**src/rtl/mem_port_arbiter.sv**
```systemverilog
// mem_port_arbiter
// Shares one single-ported unified memory between instruction fetch (read-only)
// and the memory stage (read/write). Data requests win arbitration because they
// belong to the older instruction. Each access runs a registered req/ack
// handshake, ends with one DONE cycle carrying the valid pulse, and can be
// aborted by a timeout that raises bus_err.
// Optional build macro ARB_STATS_EN adds fetch-stall and data-grant counters.
module mem_port_arbiter #(
    parameter int unsigned TIMEOUT_CYCLES = 32'd255
) (
    input  logic        clk,
    input  logic        rst,
    // fetch side
    input  logic        i_if_req,
    input  logic [31:0] i_if_addr,
    output logic [31:0] o_if_rdata,
    output logic        o_if_valid,
    output logic        o_if_stall,
    // data side
    input  logic        i_d_req,
    input  logic        i_d_we,
    input  logic [31:0] i_d_addr,
    input  logic [31:0] i_d_wdata,
    output logic [31:0] o_d_rdata,
    output logic        o_d_valid,
    output logic        o_d_stall,
    // memory port
    output logic        o_mem_req,
    output logic        o_mem_we,
    output logic [31:0] o_mem_addr,
    output logic [31:0] o_mem_wdata,
    input  logic [31:0] i_mem_rdata,
    input  logic        i_mem_ack,
    output logic        o_bus_err
`ifdef ARB_STATS_EN
    ,
    output logic [31:0] o_stat_if_stall_cnt,
    output logic [31:0] o_stat_d_grant_cnt
`endif
);

    typedef enum logic [1:0] {
        ST_IDLE    = 2'd0,
        ST_IF_BUSY = 2'd1,
        ST_D_BUSY  = 2'd2,
        ST_DONE    = 2'd3
    } state_t;

    // a fetch never writes, so its write data is forced to this value
    localparam logic [31:0] FETCH_WDATA = 32'd0;

    // registered state
    state_t      r_state;
    logic        r_mem_req;
    logic        r_mem_we;
    logic [31:0] r_mem_addr;
    logic [31:0] r_mem_wdata;
    logic [31:0] r_if_rdata;
    logic [31:0] r_d_rdata;
    logic        r_if_valid;
    logic        r_d_valid;
    logic        r_bus_err;
    logic [31:0] r_tmo_cnt;

    // next-state values
    state_t      w_next_state;
    logic        w_mem_req;
    logic        w_mem_we;
    logic [31:0] w_mem_addr;
    logic [31:0] w_mem_wdata;
    logic [31:0] w_if_rdata;
    logic [31:0] w_d_rdata;
    logic        w_if_valid;
    logic        w_d_valid;
    logic        w_bus_err;
    logic [31:0] w_tmo_cnt;

    logic        w_tmo_hit;
    logic        w_if_stall;
    logic        w_d_stall;

    // the current BUSY cycle is the last one allowed without an ack
    assign w_tmo_hit = (TIMEOUT_CYCLES != 32'd0) &&
                       ((r_tmo_cnt + 32'd1) == TIMEOUT_CYCLES);

    // a stage holds while its request is pending and its valid has not arrived
    assign w_if_stall = i_if_req && !r_if_valid;
    assign w_d_stall  = i_d_req && !r_d_valid;

    // FSM state register
    always_ff @(posedge clk) begin
        if (rst) begin
            r_state <= ST_IDLE;
        end else begin
            r_state <= w_next_state;
        end
    end

    // next state, memory-port values, read-data capture and completion pulses
    always_comb begin
        w_next_state = r_state;
        w_mem_req    = r_mem_req;
        w_mem_we     = r_mem_we;
        w_mem_addr   = r_mem_addr;
        w_mem_wdata  = r_mem_wdata;
        w_if_rdata   = r_if_rdata;
        w_d_rdata    = r_d_rdata;
        w_if_valid   = 1'b0;
        w_d_valid    = 1'b0;
        w_bus_err    = 1'b0;
        w_tmo_cnt    = r_tmo_cnt;

        case (r_state)
            ST_IDLE: begin
                if (i_d_req) begin
                    w_mem_req    = 1'b1;
                    w_mem_we     = i_d_we;
                    w_mem_addr   = i_d_addr;
                    w_mem_wdata  = i_d_wdata;
                    w_tmo_cnt    = 32'd0;
                    w_next_state = ST_D_BUSY;
                end else if (i_if_req) begin
                    w_mem_req    = 1'b1;
                    w_mem_we     = 1'b0;
                    w_mem_addr   = i_if_addr;
                    w_mem_wdata  = FETCH_WDATA;
                    w_tmo_cnt    = 32'd0;
                    w_next_state = ST_IF_BUSY;
                end else begin
                    w_next_state = ST_IDLE;
                end
            end

            ST_IF_BUSY: begin
                if (i_mem_ack) begin
                    w_mem_req    = 1'b0;
                    w_if_rdata   = i_mem_rdata;
                    w_if_valid   = 1'b1;
                    w_next_state = ST_DONE;
                end else if (w_tmo_hit) begin
                    w_mem_req    = 1'b0;
                    w_if_rdata   = 32'd0;
                    w_if_valid   = 1'b1;
                    w_bus_err    = 1'b1;
                    w_tmo_cnt    = r_tmo_cnt + 32'd1;
                    w_next_state = ST_DONE;
                end else begin
                    w_tmo_cnt    = r_tmo_cnt + 32'd1;
                end
            end

            ST_D_BUSY: begin
                if (i_mem_ack) begin
                    w_mem_req    = 1'b0;
                    // stores leave the load-data register untouched
                    if (!r_mem_we) begin
                        w_d_rdata = i_mem_rdata;
                    end else begin
                        w_d_rdata = r_d_rdata;
                    end
                    w_d_valid    = 1'b1;
                    w_next_state = ST_DONE;
                end else if (w_tmo_hit) begin
                    w_mem_req    = 1'b0;
                    w_d_rdata    = 32'd0;
                    w_d_valid    = 1'b1;
                    w_bus_err    = 1'b1;
                    w_tmo_cnt    = r_tmo_cnt + 32'd1;
                    w_next_state = ST_DONE;
                end else begin
                    w_tmo_cnt    = r_tmo_cnt + 32'd1;
                end
            end

            ST_DONE: begin
                // no grant here: the finished requester may still be holding
                // its request for this cycle and must not be served twice
                w_next_state = ST_IDLE;
            end

            default: begin
                w_mem_req    = 1'b0;
                w_next_state = ST_IDLE;
            end
        endcase
    end

    // datapath and pulse registers; reset also abandons any in-flight access
    always_ff @(posedge clk) begin
        if (rst) begin
            r_mem_req   <= 1'b0;
            r_mem_we    <= 1'b0;
            r_mem_addr  <= 32'd0;
            r_mem_wdata <= 32'd0;
            r_if_rdata  <= 32'd0;
            r_d_rdata   <= 32'd0;
            r_if_valid  <= 1'b0;
            r_d_valid   <= 1'b0;
            r_bus_err   <= 1'b0;
            r_tmo_cnt   <= 32'd0;
        end else begin
            r_mem_req   <= w_mem_req;
            r_mem_we    <= w_mem_we;
            r_mem_addr  <= w_mem_addr;
            r_mem_wdata <= w_mem_wdata;
            r_if_rdata  <= w_if_rdata;
            r_d_rdata   <= w_d_rdata;
            r_if_valid  <= w_if_valid;
            r_d_valid   <= w_d_valid;
            r_bus_err   <= w_bus_err;
            r_tmo_cnt   <= w_tmo_cnt;
        end
    end

`ifdef ARB_STATS_EN
    logic [31:0] r_stat_if_stall_cnt;
    logic [31:0] r_stat_d_grant_cnt;
    logic        w_d_grant;

    assign w_d_grant = (r_state == ST_IDLE) && i_d_req;

    // free-running statistics counters, wrapping at 2^32
    always_ff @(posedge clk) begin
        if (rst) begin
            r_stat_if_stall_cnt <= 32'd0;
            r_stat_d_grant_cnt  <= 32'd0;
        end else begin
            if (w_if_stall) begin
                r_stat_if_stall_cnt <= r_stat_if_stall_cnt + 32'd1;
            end else begin
                r_stat_if_stall_cnt <= r_stat_if_stall_cnt;
            end
            if (w_d_grant) begin
                r_stat_d_grant_cnt <= r_stat_d_grant_cnt + 32'd1;
            end else begin
                r_stat_d_grant_cnt <= r_stat_d_grant_cnt;
            end
        end
    end

    assign o_stat_if_stall_cnt = r_stat_if_stall_cnt;
    assign o_stat_d_grant_cnt  = r_stat_d_grant_cnt;
`endif

    assign o_if_rdata  = r_if_rdata;
    assign o_if_valid  = r_if_valid;
    assign o_if_stall  = w_if_stall;
    assign o_d_rdata   = r_d_rdata;
    assign o_d_valid   = r_d_valid;
    assign o_d_stall   = w_d_stall;
    assign o_mem_req   = r_mem_req;
    assign o_mem_we    = r_mem_we;
    assign o_mem_addr  = r_mem_addr;
    assign o_mem_wdata = r_mem_wdata;
    assign o_bus_err   = r_bus_err;

endmodule

```
**config.mk**
```make
export PLATFORM = ihp-sg13g2
export DESIGN_NAME = mem_port_arbiter
export DESIGN_NICKNAME = d
export VERILOG_FILES = /design/src/rtl/mem_port_arbiter.sv
export SDC_FILE = /design/constraint.sdc
export NUM_CORES = 1
export LEC_CHECK = 0
export BUFFER_PORTS_ARGS = -buffer_cell sg13g2_buf_1
export CAP_MARGIN = 15
export CORE_MARGIN = 20
export CORE_UTILIZATION = 50
export DETAILED_ROUTE_END_ITERATION = 12
export GPL_TIMING_DRIVEN = 0
export PLACE_DENSITY = 0.79
export RECOVER_POWER = 50
export SLEW_MARGIN = 10
export SYNTH_ARGS = -nofsm -noshare
export SYNTH_HDL_FRONTEND = slang
export SYNTH_SLANG_ARGS = --single-unit
```
**constraint.sdc**
```tcl
create_clock -name clk -period 2.05 [get_ports clk]
set_input_delay 0.205 -clock clk [delete_from_list [all_inputs] [get_ports clk]]
set_output_delay 0.205 -clock clk [all_outputs]
set_load 0.01 [all_outputs]
```
==> results.sh <==
export IMPL_p_leak_nw=642
export IMPL_metal3_usage=0.168
export IMPL_hold_violations=0
export IMPL_r2r_start="r_tmo_cnt[7]"
export IMPL_status="finished, violations left"
export IMPL_hold_slack_ns=0.0206
export IMPL_port_buffer_count=265
export IMPL_seq_area_frac_synth=0.550
export IMPL_dieArea_mm2=0.0452
export IMPL_tightest_slew_ns=0.524
export IMPL_avgSynthCellArea_um2=16.6
export IMPL_route_layer_metal2_wl_mm=19.4
export IMPL_finalWirelength_mm=38.7
export IMPL_floorplan_io_pins=269
export IMPL_firstDrtPassIters=4
export IMPL_drc_errors=0
export IMPL_grt_pass1_wl_mm=58.5
export IMPL_synth_distinct_cells=35
export IMPL_rows=44
export IMPL_core_region_area_mm2=0.0287
export IMPL_setup_viol=0
export IMPL_die_w_um=213
export IMPL_h_tree_depth=5
export IMPL_cp_data_arrival_time_ns=2.23
export IMPL_maxSlewHeadroom=0.791
export IMPL_cts_root_buf="buf_8"
export IMPL_die_h_um=213
export IMPL_route_metal3_wl_mm=16.6
export IMPL_yosysTopAreaCell="dfrbpq_1"
export IMPL_slew_viol_final=0
export IMPL_vias=8322
export IMPL_final_cell_area_mm2=0.0207
export IMPL_max_freq_mhz=505
export IMPL_cp_end_kind="flop"
export IMPL_route_metal4_wl_mm=2.79
export IMPL_grt_overflow=0
export IMPL_critPathMaxFanout=8
export IMPL_synth_area_leaders="dfrbpq_1 55%, a22oi_1 7.2%, a21oi_1 5.8%"
export IMPL_routabilityCongestion=0.605
export IMPL_antenna_found_initial=0
export IMPL_cts_tree="built"
export IMPL_vias_per_cell=5.59
export IMPL_grt_busiest_layer="Metal2"
export IMPL_ir_worst_vdd_v=0.00544
export IMPL_n_tap_cell=0
export IMPL_min_period_ns=1.98
export IMPL_clkTransAtPathRegs_ns=0.03
export IMPL_final_nets=1618
export IMPL_antennaDiodeCount=0
export IMPL_synth_ff_type="dfrbpq_1"
export IMPL_grtUsagemetal2=0.298
export IMPL_initial_core_util=0.519
export IMPL_grtUsagemetal4=0.00473
export IMPL_clk_path_buf_depth=3
export IMPL_drt_wirelength_per_cell_um=26.0
export IMPL_min_period_over_period=0.966
export IMPL_drv_cap=0
export IMPL_drive_gt1_frac=0.0638
export IMPL_synth_cell_area_mm2=0.0149
export IMPL_grt_use_total=0.114
export IMPL_place_area_mm2=0.0184
export IMPL_grt_pass1_vias=8225
export IMPL_place_hpwl_mm=29.8
export IMPL_required_ns=2.30
export IMPL_synth_top_area_frac=0.550
export IMPL_critPathKind="flop to flop"
export IMPL_synth_ff_latch_count=167
export IMPL_clkLatencyLatePin_ns=0.37
export IMPL_clock_sinks=167
export IMPL_yosys_warnings=1
export IMPL_final_antenna_net_count=0
export IMPL_fanout_violations=1
export IMPL_synth_cells=894
export IMPL_skew_ns=0.00832
export IMPL_worstSetupStartpoint="r_tmo_cnt[7]"
export IMPL_min_from="i_d_wdata[29]"
export IMPL_cts_inserted_buffers=49
export IMPL_powerDensity_mw_per_mm2=436
export IMPL_dr_first_iter_drc_count=547
export IMPL_critPathLaunchType="flop"
export IMPL_hp_class="input pin to flop"
export IMPL_violations="max-fanout violations"
export IMPL_grt_max_degree=17
export IMPL_area_growth_pct=39.1
[final cells by class]
type | instances | area, µm²
flip-flops and latches | 167 | 8190
fillers | 1289 | 7970
multi-input cells | 540 | 5150
repair buffers | 373 | 3040
clock buffers | 49 | 1500
tie cells | 167 | 1210
plain buffers | 72 | 943
inverters | 114 | 621
clock inverters | 7 | 38.1
[worst max-delay path: stages, from the launching register on]
cell and delay (ns):
dfrbpq_2 0.18, nand4_1 0.15, buf_8 0.12, buf_8 0.08, nor4_2 0.21, nand4_1 0.19, buf_2 0.13, a221oi_1 0.16
buf_2 0.13, or3_2 0.12, buf_16 0.09, buf_16 0.08, buf_16 0.07, buf_8 0.08, o21ai_1 0.06
[through the flow]
| stage | worst slack [ns] | TNS, ns | utilization | total power, mW | instances |
|---|---|---|---|---|---|
| floorplan | 0.421 | 0 | - | 5.23 | 1060 |
| global placement | 0.0358 | 0 | 0.628 | 5.54 | 1325 |
| detailed placement | -0.799 | -35.89 | 0.643 | 5.61 | 1381 |
| CTS | 0.0126 | 0 | 0.716 | 9.03 | 1482 |
| global route | -0.0297 | -0.334 | 0.722 | 9.31 | 1489 |
| finish | 0.0703 | 0 | 0.722 | 9.03 | 1489 |
[sequential cells by signal, summed over array words and instances, names as in the netlist]
| register | cells |
|---|---|
| o_mem_wdata | 32 |
| o_mem_addr | 32 |
| r_tmo_cnt | 32 |
| o_d_valid | 1 |
| r_state | 2 |
| o_mem_we | 1 |
| o_bus_err | 1 |
| o_if_valid | 1 |
| o_if_rdata | 32 |
| o_mem_req | 1 |
| o_d_rdata | 32 |
[synth_stat cells, types with 3 or more instances]
cell and number:
dfrbpq_1 167, inv_1 114, a22oi_1 99, a21oi_1 95
nor2_1 93, o21ai_1 89, buf_1 53, and2_1 41
nand2_1 19, nand3_1 16, nand4_1 16, nor3_1 9
buf_8 8, nand2b_1 8, nor4_1 8, buf_16 7
and4_1 6, nand3b_1 6, a221oi_1 5, nor2b_1 5
xor2_1 4, a21o_1 3, buf_4 3, xnor2_1 3
[metal layers]
layer / up-vias / part of all wire
Metal1: 4216 / -
Metal5: - / 0.000052
Metal4: 2 / 0.072
Metal2: 3724 / 0.50
Metal3: 380 / 0.43
[cell families (layout without fill, tap and decap cells)]
group,Yosys count,count (layout),share of synthesized area
AO/OA/AOI/OAI,291,291,0.192
AND/OR/NAND/NOR,241,241,0.145
buffers and inverters,186,615,0.105
flip-flops,167,167,0.550
XOR/XNOR,7,7,0.00683
other,1,167,0.000488
multiplexers,1,1,0.00122
[repair_timing]
item                       4_1_cts  5_1_grt
hold endpoints to repair        22        0
setup endpoints to repair       64       59
setup buffers                   24       13
hold buffers                    22        0
gates resized for setup         11       20
pin swaps                        4        9
[cells in the final DEF, fill, tap and decap left out, types with 3 or more instances in the layout]
master / count
a221oi_1: 5
xor2_1: 4
nor3_1: 6
nor2b_1: 5
nand2b_1: 8
buf_8: 46
and2_1: 41
and4_1: 6
tiehi: 167
dfrbpq_1: 163
dfrbpq_2: 4
buf_1: 392
a21oi_1: 95
buf_16: 24
buf_4: 3
nor4_1: 8
nand3_1: 16
xnor2_1: 3
nand3b_1: 6
inv_1: 121
buf_2: 7
o21ai_1: 89
nor3_2: 3
dlygate4sd3_1: 22
a21o_1: 3
nand4_1: 16
nand2_1: 19
a22oi_1: 99
nor2_1: 93
[report_power, final]
part	total, mW	internal [mW]	switching (mW)
Clock	3.40	2.32	1.08
Sequential	4.77	4.69	0.0825
Combinational	0.855	0.325	0.529
Total	9.03	7.34	1.69
[final timing paths]
path                     end  slack, ns  depth (start not counted)
min reg2reg    o_mem_addr[2]       0.30                          2
max           o_if_rdata[29]       0.07                         14
max reg2reg   o_if_rdata[29]       0.07                         14
min          o_mem_wdata[29]       0.02                          3
No activity file was read; power rests on OpenSTA's default activity.
